[src/rtl/count_monitor_pkg.sv]
// Shared state type, default sizes and helpers for the count_monitor slice.
package count_monitor_pkg;

    localparam int DEF_CNT_W     = 4;
    localparam int DEF_WRAP_W    = 8;
    localparam int DEF_STALL_CYC = 16;

    typedef enum logic [1:0] {
        MON_INIT    = 2'd0,
        MON_TRACK   = 2'd1,
        MON_STALLED = 2'd2
    } mon_state_e;

    // Width of a down-the-line cycle counter that must reach cyc-1.
    function automatic int ctr_width(input int cyc);
        return (cyc > 2) ? $clog2(cyc) : 1;
    endfunction

endpackage

[src/rtl/mon_sat_counter.sv]
// Saturating incrementer; a clear wins over the held value but still counts
// an increment arriving in the same cycle.
module mon_sat_counter #(
    parameter int W = 8
) (
    input  logic         clk,
    input  logic         reset,
    input  logic         clr,
    input  logic         inc,
    output logic [W-1:0] cnt
);

    always_ff @(posedge clk or negedge reset) begin
        if (!reset) begin
            cnt <= '0;
        end else if (clr) begin
            cnt <= inc ? W'(1) : '0;
        end else if (inc && (cnt != '1)) begin
            cnt <= cnt + 1'b1;
        end
    end

endmodule

[src/rtl/count_monitor.sv]
// Observer of a loadable up/down counter: wrap/match pulses, wrap tally, stall.
// Build option: define COUNT_MONITOR_STALL_EN to include the stall detector.
//
//   state       | meaning
//   MON_INIT    | first cycle after reset, prev_q not valid, wraps ignored
//   MON_TRACK   | normal tracking, stall_ctr counts quiet cycles
//   MON_STALLED | count frozen for STALL_CYC cycles, stall asserted
module count_monitor
    import count_monitor_pkg::*;
#(
    parameter int CNT_W     = DEF_CNT_W,
    parameter int WRAP_W    = DEF_WRAP_W,
    parameter int STALL_CYC = DEF_STALL_CYC
) (
    input  logic              clk,
    input  logic              reset,
    input  logic [CNT_W-1:0]  count,
    input  logic              cnt_load,
    input  logic              cnt_clr,
    input  logic [CNT_W-1:0]  cmp_val,
    input  logic              clr_stat,
    output logic              wrap_up,
    output logic              wrap_dn,
    output logic              match,
    output logic              match_seen,
    output logic [WRAP_W-1:0] wrap_cnt,
    output logic              stall
);

    localparam logic [CNT_W-1:0] CNT_MAX = '1;

    logic [CNT_W-1:0] prev_q;
    logic             ld_q;
    logic             clr_q;
    mon_state_e       state;
    mon_state_e       state_nxt;

    logic             activity;
    logic             eval_wrap;
    logic             force_match;
    logic             wrap_up_ev;
    logic             wrap_dn_ev;
    logic             match_ev;

    // A load or clear explains whatever change is visible this cycle.
    assign activity   = (count != prev_q) || ld_q || clr_q;

    assign wrap_up_ev = eval_wrap && (prev_q == CNT_MAX) && (count == '0)
                        && !ld_q && !clr_q;
    assign wrap_dn_ev = eval_wrap && (prev_q == '0) && (count == CNT_MAX)
                        && !ld_q && !clr_q;
    assign match_ev   = (count == cmp_val) && (activity || force_match);

    always_ff @(posedge clk or negedge reset) begin
        if (!reset) begin
            prev_q     <= '0;
            ld_q       <= 1'b0;
            clr_q      <= 1'b0;
            wrap_up    <= 1'b0;
            wrap_dn    <= 1'b0;
            match      <= 1'b0;
            match_seen <= 1'b0;
        end else begin
            prev_q     <= count;
            ld_q       <= cnt_load;
            clr_q      <= cnt_clr;
            wrap_up    <= wrap_up_ev;
            wrap_dn    <= wrap_dn_ev;
            match      <= match_ev;
            match_seen <= clr_stat ? match_ev : (match_seen || match_ev);
        end
    end

    mon_sat_counter #(
        .W (WRAP_W)
    ) u_wrap_tally (
        .clk   (clk),
        .reset (reset),
        .clr   (clr_stat),
        .inc   (wrap_up_ev || wrap_dn_ev),
        .cnt   (wrap_cnt)
    );

    always_ff @(posedge clk or negedge reset) begin
        if (!reset) begin
            state <= MON_INIT;
        end else begin
            state <= state_nxt;
        end
    end

`ifdef COUNT_MONITOR_STALL_EN

    localparam int               CTR_W    = ctr_width(STALL_CYC);
    localparam logic [CTR_W-1:0] CTR_LAST = CTR_W'(STALL_CYC - 1);

    logic [CTR_W-1:0] stall_ctr;
    logic [CTR_W-1:0] stall_ctr_nxt;
    logic             stall_nxt;

    always_comb begin
        state_nxt = state;
        case (state)
            MON_INIT:    state_nxt = MON_TRACK;
            MON_TRACK:   if (!activity && (stall_ctr == CTR_LAST)) state_nxt = MON_STALLED;
            MON_STALLED: if (activity) state_nxt = MON_TRACK;
            default:     state_nxt = MON_INIT;
        endcase
    end

    always_comb begin
        eval_wrap     = (state != MON_INIT);
        force_match   = (state == MON_INIT);
        stall_nxt     = (state_nxt == MON_STALLED);
        stall_ctr_nxt = '0;
        if ((state == MON_TRACK) && (state_nxt == MON_TRACK) && !activity) begin
            stall_ctr_nxt = stall_ctr + 1'b1;
        end
    end

    always_ff @(posedge clk or negedge reset) begin
        if (!reset) begin
            stall_ctr <= '0;
            stall     <= 1'b0;
        end else begin
            stall_ctr <= stall_ctr_nxt;
            stall     <= stall_nxt;
        end
    end

`else

    logic unused_stall_cfg;
    assign unused_stall_cfg = (STALL_CYC != 0);

    always_comb begin
        state_nxt = state;
        case (state)
            MON_INIT:  state_nxt = MON_TRACK;
            MON_TRACK: state_nxt = MON_TRACK;
            default:   state_nxt = MON_INIT;
        endcase
    end

    always_comb begin
        eval_wrap   = (state != MON_INIT);
        force_match = (state == MON_INIT);
    end

    assign stall = 1'b0;

`endif

endmodule

[config.mk]
export PLATFORM = ihp-sg13g2
export DESIGN_NAME = count_monitor
export DESIGN_NICKNAME = d
export VERILOG_FILES = /design/src/rtl/count_monitor_pkg.sv /design/src/rtl/mon_sat_counter.sv /design/src/rtl/count_monitor.sv
export SDC_FILE = /design/constraint.sdc
export NUM_CORES = 1
export LEC_CHECK = 0
export ABC_AREA = 1
export BUFFER_PORTS_ARGS = -buffer_cell sg13g2_buf_2
export CORE_MARGIN = 24
export CORE_UTILIZATION = 35
export CTS_BUF_LIST = sg13g2_buf_16
export DETAILED_ROUTE_END_ITERATION = 8
export GPL_TIMING_DRIVEN = 0
export SLEW_MARGIN = 10
export SYNTH_ARGS = -nofsm -noshare
export SYNTH_HDL_FRONTEND = slang
export SYNTH_HIERARCHICAL = 1
export SYNTH_SLANG_ARGS = --single-unit
export TNS_END_PERCENT = 50
[constraint.sdc]
create_clock -name clk -period 1.4 [get_ports clk]
set_clock_uncertainty 0.2 [all_clocks]
set_input_delay 0.07 -clock clk [delete_from_list [all_inputs] [get_ports clk]]
set_output_delay 0.07 -clock clk [all_outputs]
set_load 0.01 [all_outputs]
==> results.cfg, run 1 <==
[worst_setup_path]
critPathCaptureType = flip-flop
crit_type = reg2reg
worstReg2RegStart = prev_q[0]$_DFF_PN0_
crit_arrival_ns = 1.12
cp_max_fo = 2
cp.required_ns = 1.20
worstSetupStartpointType = flip-flop
critPathLaunch = prev_q[0]$_DFF_PN0_

[status]
status = finished clean

[grt]
grt_pass1_vias = 831
grt_pass1_wl_um = 5155
antenna_found_initial = 0
grt_max_degree = 9
grt_overflow_total = 0
grt_usage = 0.03428

[final_layout]
layout-drive-gt1-share = 0.2349
fin_util = 0.5290
syn_to_final_growth_pct = 38.50
antenna_cells = 0
final_common_cell = nand2_1
fin_cells = 166
num-nets-final = 180
final_cell_mix = nand2_1, buf_2, dfrbpq_1

[cts]
path_clk_slew_ns = 0.02
cts.sinks = 19
clock_path_buffers = 2
numCtsBuffers = 5
cts_tree = done
cts_root_buffer = buf_16
clk_latency_ns = 0.13
htree_levels = 2

[sta]
maxSlewViolCount = 0
finalSetupViolations = 0
fin_crit_ns = 1.319
drv_fanout = 0
slew_headroom = 0.9015
finalHoldViolCount = 0
fin_crit_sh = 0.9421
tightest_slew_ns = 0.2470
holdWs_ns = 0.02879
max_freq_ghz = 0.7582
tns_ns = 0

[routing]
detail_route.first_pass.iterations = 4
wirelength_um = 3439
antenna_left = 0
drc_errors = 0
via_count = 883
dr.first_iter.drc_count = 37
wire_per_inst_um = 20.72
viasPerCell = 5.319

[placement]
dp.cells = 146
dp_hpwl_um = 2528
place_congestion = 0.4958
port_buffers = 24

[floorplan]
core-area_sq_mm = 0.004503
dieArea_sq_mm = 0.01395
row_count = 17
ios = 26
start_util = 0.3819
tap-cell-count = 0
fp.dieW_um = 118.1
die_y_um = 118.1

[yosys]
synth_comb_area_leader = simple AND/OR/NAND/NOR gates
synthMuxAreaShare = 0
synth-seq-cells = 19
syn_nets = 131
synth-compound-area-share = 0.01582
ys_seq_area_frac = 0.5411
yosys_warnings = 4
syn_avg_cell_area_sq_um = 14.58
syn_area_sq_mm = 0.001720
yosys.area_share.simple = 0.3354
yosys.area_share.xor_xnor = 0.03376
synth_ff_type = dfrbpq_1
synthCells = 118
synth.distinct_cells = 20

[worst_hold_path]
hold_path.class = in2reg
hp-start = cmp_val[1]

[run]
drv_cap = 0

[power]
p_per_area_mw_per_mm2 = 650.3
ir_drop_mv = 2.602
p_leak_nw = 148.0
worst paths after layout:
| path | end | cells after the start | slack [ns] |
|---|---|---|---|
| setup / recovery | wrap_up$_DFF_PN0_ | 5 | 0.08 |
| hold reg to reg | match_seen$_DFF_PN0_ | 2 | 0.10 |
| setup reg to reg | wrap_up$_DFF_PN0_ | 5 | 0.08 |
| max in group asynchronous | ld_q$_DFF_PN0_ | 3 | 0.52 |
| min in group asynchronous | u_wrap_tally/cnt[7]$_DFFE_PN0P_ | 2 | 0.06 |
| hold / removal | match$_DFF_PN0_ | 5 | 0.03 |
cell type report:
| class | instances | area [sq um] |
|---|---|---|
| fill | 260 | 2121 |
| sequential | 19 | 932.6 |
| multi-input combinational | 78 | 667.7 |
| timing repair buffer | 42 | 422.8 |
| clock buffer | 5 | 226.8 |
| inverter | 17 | 97.98 |
| buffer | 2 | 14.52 |
| tie | 2 | 14.52 |
| clock inverter | 1 | 5.443 |
worst max-delay path: stages (launching register included):
cell,delay [ns]
dfrbpq_1,0.17
inv_1,0.05
nor2_1,0.08
nand4_1,0.19
dlygate4sd3_1,0.45
nor2_1,0.06
stage by stage:
step	power [W]	cell area (sq um)	setup slack [ns]
global placement	0.0008461	1938	0.08043
finish	0.001549	2382	0.08103
detailed placement	0.0008531	1967	0.04450
floorplan	0.0008094	1720	0.2007
global route	0.001596	2382	-0.02953
CTS	0.001559	2330	0.02183
registers in the layout (all words and copies together) (netlist names):
signal and cells:
clr_q 1, ld_q 1, match 1, match_seen 1, prev_q 4, state 1
u_wrap_tally/cnt 8, wrap_dn 1, wrap_up 1
metal layers:
metal	track usage	routed length, um	up-vias	share of wire
Metal5	0	0	-	0
Metal4	0	70	0	0.020
Metal3	0.04857	1282	22	0.37
Metal2	0.09399	2086	385	0.61
Metal1	-	-	476	-
repair_timing:
item	in CTS	in global routing
hold endpoints to repair	8	0
setup buffers	0	6
resized for setup	0	2
hold buffers	8	0
setup endpoints to repair	0	7
logic make-up after synthesis:
family,count (synthesis)
other,2
and+or+nand+nor,71
buffers and inverters,19
DFF,19
AOI/OAI and AO/OA,3
xor gates and xnor gates,4
cell usage after synthesis (2+ instances only):
cell,instances,area (sq um)
inv_1,14,76.20
xor2_1,2,29.03
nand3_1,10,90.72
nand2_2,2,21.77
buf_1,2,14.52
inv_2,3,21.77
nor2_1,16,116.1
nand4_1,2,21.77
nor3_1,7,63.50
xnor2_1,2,29.03
nand2_1,30,217.7
dfrbpq_1,19,930.8
a21oi_1,2,18.14
power by group:
part	internal [W]	switching [W]
registers	0.000758	0.0000103
clock network	0.000521	0.000167
logic	0.0000454	0.0000480
Note: power is estimated with default switching activity, not from simulation.
==> run 2: changes to the inputs <==
- ABC_AREA: 1 -> default
- CAP_MARGIN: default -> 20
- SLEW_MARGIN: 10 -> 30
==> run 2 against run 1 <==
  * Non-clock buffer count is 1 higher
  * Sequential cell count stayed put
  * Largest power group unchanged
  * Synthesized area is 3.7% lower
  * Highest routed layer is now Metal5
  * Synthesized cell count is 27% lower
  * Die area is 2.2% lower
  * Maximum frequency is 3.2% lower
  * Combinational power is 25% lower
  * First-iteration DRC count is 97% higher
  * Register-to-register slack worse by 0.04 ns
  * Global-route usage is 0.14 points lower
  * Core utilization is 0.29 points higher
==> results.cfg, run 2 <==
[grt]
grt_pass1_vias = 725
grt_pass1_wl_um = 4809
grt_max_degree = 9
grt_overflow_total = 0
grt_usage = 0.03285
antenna_found_initial = 0

[cts]
clk_latency_ns = 0.13
path_clk_slew_ns = 0.02
cts_tree = done
numCtsBuffers = 5
htree_levels = 2
clock_path_buffers = 2
cts_root_buffer = buf_16
cts.sinks = 19

[worst_setup_path]
crit_arrival_ns = 1.18
slowest_stage = mux2_1
worst-path-buf-inv = 0
crit_type = reg2reg
slowest_delay_ns = 0.17
cp.required_ns = 1.21
worstSetupStartpointType = flip-flop
path_delay_family = simple AND/OR/NAND/NOR gates
cp_max_fo = 7
crit_chain = nand2b_2 > nor4_2 > nor2b_2 > or2_2 > nand3_1 > a21oi_2 > mux2_1
critPathCaptureType = flip-flop

[floorplan]
ios = 26
row_count = 17
start_util = 0.3756
fp.dieW_um = 116.8
die_y_um = 116.8
core-area_sq_mm = 0.004411
dieArea_sq_mm = 0.01364
tap-cell-count = 0

[yosys]
yosys.area_share.simple = 0.2870
synth_area_leaders = dfrbpq_1, and4_1, xnor2_1, a21oi_1, nor2b_1
synth_common_cells = dfrbpq_1, nor2_1, a21oi_1, nor2b_1, and4_1
synth_largest_area_cell = dfrbpq_1
yosys_warnings = 4
synth.distinct_cells = 27
synthCells = 86
synth_most_common_cell = dfrbpq_1
ys_seq_area_frac = 0.5619
yosys.area_share.xor_xnor = 0.03505
synth-seq-cells = 19
synth_top_area_share = 0.5619
synth_comb_area_leader = simple AND/OR/NAND/NOR gates
syn_nets = 99
synthMuxAreaShare = 0.02191
synth_ff_type = dfrbpq_1
synth-compound-area-share = 0.05586
syn_avg_cell_area_sq_um = 19.26
syn_area_sq_mm = 0.001657

[sta]
drv_fanout = 0
fin_crit_ns = 1.363
finalHoldViolCount = 0
finalSetupViolations = 0
slew_headroom = 0.9099
holdWs_ns = 0.009358
tns_ns = 0
fin_crit_sh = 0.9735
tightest_slew_ns = 0.2260
rsz0062_at_grt = yes
maxSlewViolCount = 0
max_freq_ghz = 0.7337

[final_layout]
reg_top3 = u_wrap_tally/cnt (8), prev_q (4)
layout-drive-gt1-share = 0.3134
syn_to_final_growth_pct = 41.62
final_common_cell = buf_2
num-nets-final = 148
num-fill-cells = 259
stdcell_area_sq_mm = 0.002346
largest_register_ffs = 8
final_cell_mix = buf_2, dfrbpq_1, buf_1
top_register = u_wrap_tally/cnt
fin_cells = 134
antenna_cells = 0

[placement]
place_congestion = 0.5003
dp_hpwl_um = 2361
port_buffers = 24
dp.cells = 115
place_area_sq_mm = 0.001911

[power]
pwr-share-seq = 0.494
power.share.clock = 0.460
ir_drop_mv = 3.270
power_w = 0.001514
switching_share = 0.1376
power.switching_w = 0.0002083
p_leak_nw = 144.1
p_per_area_mw_per_mm2 = 645.5
p_int_w = 0.001306
combPwrFrac = 0.046

[routing]
wl_metal4_um = 32
routed.top_layer = Metal5
dr.first_iter.drc_count = 73
wl_metal2_um = 1647
via_count = 735
detail_route.first_pass.iterations = 4
wl_metal3_um = 1379
wire_per_inst_um = 22.85
viasPerCell = 5.485
wirelength_um = 3062
drc_errors = 0
antenna_left = 0

[status]
status = finished clean

[run]
drv_cap = 0

[worst_hold_path]
hold_path.class = in2reg
==> run 2: kinds of logic (layout without fill, tap and decap cells) <==
family / count (synthesis) / count (layout)
AO/OA/AOI/OAI: 9 / 9
XOR/XNOR: 4 / 4
buffers and inverters: 5 / 53
flip-flops: 19 / 19
multiplexers: 2 / 2
other: 2 / 2
AND/OR/NAND/NOR: 45 / 45
==> run 2: layout make-up <==
class / instances / area (sq um) / area share
plain buffers: 3 / 38.10 / 0.01624
clock buffers: 5 / 226.8 / 0.09667
repair buffers: 42 / 437.3 / 0.1864
multi-input cells: 60 / 682.2 / 0.2908
clock inverters: 1 / 5.443 / 0.002320
flip-flops and latches: 19 / 930.8 / 0.3968
inverters: 2 / 10.89 / 0.004640
tie cells: 2 / 14.52 / 0.006187
==> run 2: worst register-to-register path, delay by kind of cell (launching register included) <==
family | cells | stage delay, ns
AND/OR/NAND/NOR | 5 | 0.61
multiplexers | 1 | 0.17
flip-flops | 1 | 0.16
AO/OA/AOI/OAI | 1 | 0.09
==> run 2: power groups by stage <==
stage	sequential (W)	combinational (W)	clock, W
after CTS	0.000748	0.0000701	0.000710
after global routing	0.000749	0.0000763	0.000733
final	0.000748	0.0000703	0.000696
after floorplan	0.000753	0.0000233	0
after detailed placement	0.000752	0.0000551	0
after global placement	0.000752	0.0000507	0
==> run 2: worst paths after layout <==
path | from | end | slack, ns | cells past startpoint
setup / recovery | prev_q[2]$_DFF_PN0_ | u_wrap_tally/cnt[2]$_DFFE_PN0P_ | 0.04 | 7
hold / removal | cmp_val[3] | match_seen$_DFF_PN0_ | 0.009 | 4
setup reg to reg | prev_q[2]$_DFF_PN0_ | u_wrap_tally/cnt[2]$_DFFE_PN0P_ | 0.04 | 7
hold reg to reg | match_seen$_DFF_PN0_ | match_seen$_DFF_PN0_ | 0.09 | 2
max in group asynchronous | reset | match_seen$_DFF_PN0_ | 0.56 | 3
min in group asynchronous | reset | u_wrap_tally/cnt[4]$_DFFE_PN0P_ | 0.05 | 2
==> run 2: stage by stage <==
| step | worst slack [ns] | util |
|---|---|---|
| after floorplan | 0.06440 | - |
| after global routing | -0.04581 | 0.5319 |
| after detailed placement | -0.04976 | 0.4332 |
| after global placement | -0.03054 | 0.4249 |
| final | 0.03705 | 0.5319 |
| after CTS | 0.005171 | 0.5253 |
==> run 2: per-layer routing <==
metal   vias up  global-route usage
Metal1      410                   -
Metal2      312             0.08088
Metal3       11             0.05361
Metal4        2                   0
Metal5        -                   0
==> run 2: timing repair <==
action	in CTS	in global routing
hold buffers	10	0
hold endpoints to repair	11	0
setup buffers	1	2
endpoints found under the setup margin	5	8
pin swaps	1	6
gates resized for setup	2	3
==> run 3: changes to the inputs <==
- CORE_MARGIN: 24 -> default
==> run 3 against run 2 <==
  * The run now ends with negative hold slack unresolved
  * Cell count increased by 0.75%
  * Core utilization increased by 0.95 points
  * Sequential cell count unchanged
  * Register-to-register slack about the same
  * Highest routed layer is now Metal4
  * Sequential share of layout area decreased by 0.42 points
==> results.cfg, run 3 (synthesized netlist as in run 2, its figures left out) <==
[final_layout]
reg_top3 = u_wrap_tally/cnt (8), prev_q (4)
final_cell_mix = buf_2, dfrbpq_1, buf_1
multi_input_area_sq_um = 698.5
regArea_sq_um = 930.8
num-fill-cells = 242
top_register = u_wrap_tally/cnt
antenna_cells = 0
stdcell_area_sq_mm = 0.002371
num-nets-final = 149
syn_to_final_growth_pct = 43.15
final_common_cell = buf_2
layout-drive-gt1-share = 0.3333
largest_register_ffs = 8

[worst_setup_path]
rrSetupSlack_ns = 0.03
cp.required_ns = 1.21
worst-path-buf-inv = 0
slowest_delay_ns = 0.17
cp_common_cell = nand4_1
critPathCaptureType = flip-flop
crit_type = reg2reg
crit_arrival_ns = 1.18
path_delay_family = simple AND/OR/NAND/NOR gates
worstSetupStartpointType = flip-flop
cp_max_fo = 6
slowest_stage = dfrbpq_1
crit_chain = nor2b_1 > nand4_1 > nor2_2 > or2_2 > and2_1 > nand4_1 > a21oi_1

[cts]
cts.sinks = 19
clock_path_buffers = 2
cts_root_buffer = buf_16
path_clk_slew_ns = 0.02
numCtsBuffers = 5
cts_tree = done
htree_levels = 2
clk_latency_ns = 0.13

[placement]
place_area_sq_mm = 0.001911
place_congestion = 0.4887
dp_hpwl_um = 2179
port_buffers = 24
dp_slack_ns = -0.05678

[floorplan]
tap-cell-count = 0
row_count = 17
fp.dieW_um = 103.8
dieArea_sq_mm = 0.01077
die_y_um = 103.8
ios = 26
core-area_sq_mm = 0.004380
start_util = 0.3782

[sta]
max_freq_ghz = 0.7312
finalSetupViolations = 0
rsz0062_at_grt = yes
maxSlewViolCount = 0
slew_headroom = 0.9104
fin_crit_ns = 1.368
fin_crit_sh = 0.9769
drv_fanout = 0
fin_ws_ns = 0.03230
holdWs_ns = -0.0007573
tightest_slew_ns = 0.2246
finalHoldViolCount = 1

[grt]
grt_pass1_wl_um = 4802
grt_overflow_total = 0
grt_pass1_vias = 798
antenna_found_initial = 0
grt_usage = 0.04200
grt_max_degree = 9

[worst_hold_path]
hold_path.class = in2reg

[run]
drv_cap = 0

[status]
violations = negative hold slack
status = finished with violations

[routing]
detail_route.first_pass.iterations = 4
wire_per_inst_um = 21.98
dr.first_iter.drc_count = 17
via_count = 746
antenna_left = 0
wirelength_um = 2967
viasPerCell = 5.526
drc_errors = 0

[power]
p_leak_nw = 143.4
p_per_area_mw_per_mm2 = 640.2
ir_drop_mv = 4.384
[run 3: timing repair]
item	in CTS	in global routing
endpoints found under the hold margin	11	0
cloned	0	0
gates resized for setup	3	4
setup buffers	0	4
hold buffers	10	0
pin swaps	1	5
setup endpoints to repair	5	7
[run 3: layer usage]
layer / global-route usage / wire (um) / part of all wire
Metal2: 0.1096 / 1612 / 0.54
Metal3: 0.06322 / 1310 / 0.44
Metal4: 0.001358 / 44 / 0.015
Metal5: 0 / 0 / 0
[run 3: path summary, 6_finish.rpt]
kind,start,endpoint,cells past startpoint
hold reg to reg,match_seen$_DFF_PN0_,match_seen$_DFF_PN0_,2
setup reg to reg,prev_q[2]$_DFF_PN0_,u_wrap_tally/cnt[7]$_DFFE_PN0P_,7
hold / removal,cmp_val[3],match_seen$_DFF_PN0_,4
setup / recovery,prev_q[2]$_DFF_PN0_,u_wrap_tally/cnt[7]$_DFFE_PN0P_,7
min in group asynchronous,reset,u_wrap_tally/cnt[4]$_DFFE_PN0P_,2
max in group asynchronous,reset,match_seen$_DFF_PN0_,3
[run 3: power breakdown]
part	internal [W]	total (W)	switching, W
logic	0.0000422	0.0000727	0.0000305
clock network	0.000521	0.000698	0.000177
registers	0.000745	0.000748	0.00000330
total	0.00131	0.00152	0.000210
[run 3: metrics by stage]
stage | hold WS (ns) | total power (W) | utilization | TNS (ns) | cells
3_3_place_gp | -0.03931 | 0.0008025 | 0.4279 | -0.05463 | 110
5_1_grt | 0.02341 | 0.001565 | 0.5414 | -0.2224 | 135
3_5_place_dp | -0.03829 | 0.0008071 | 0.4362 | -0.1667 | 115
6_report | -0.0007573 | 0.001518 | 0.5414 | 0 | 135
2_1_floorplan | -0.09777 | 0.0007766 | - | 0 | 86
4_1_cts | 0.0009790 | 0.001528 | 0.5302 | 0 | 131
[run 3: cell type report]
class	count	area share
inverter	2	0.004591
multi-input combinational	60	0.2946
timing repair buffer	43	0.1882
clock buffer	5	0.09564
tie	2	0.006121
buffer	3	0.01607
sequential	19	0.3925
clock inverter	1	0.002295
[run 3: worst reg2reg max path: stages, from the launching register on]
cell and delay, ns:
dfrbpq_1 0.17, nor2b_1 0.15, nand4_1 0.14, nor2_2 0.09, or2_2 0.12, and2_1 0.15
nand4_1 0.13, a21oi_1 0.09
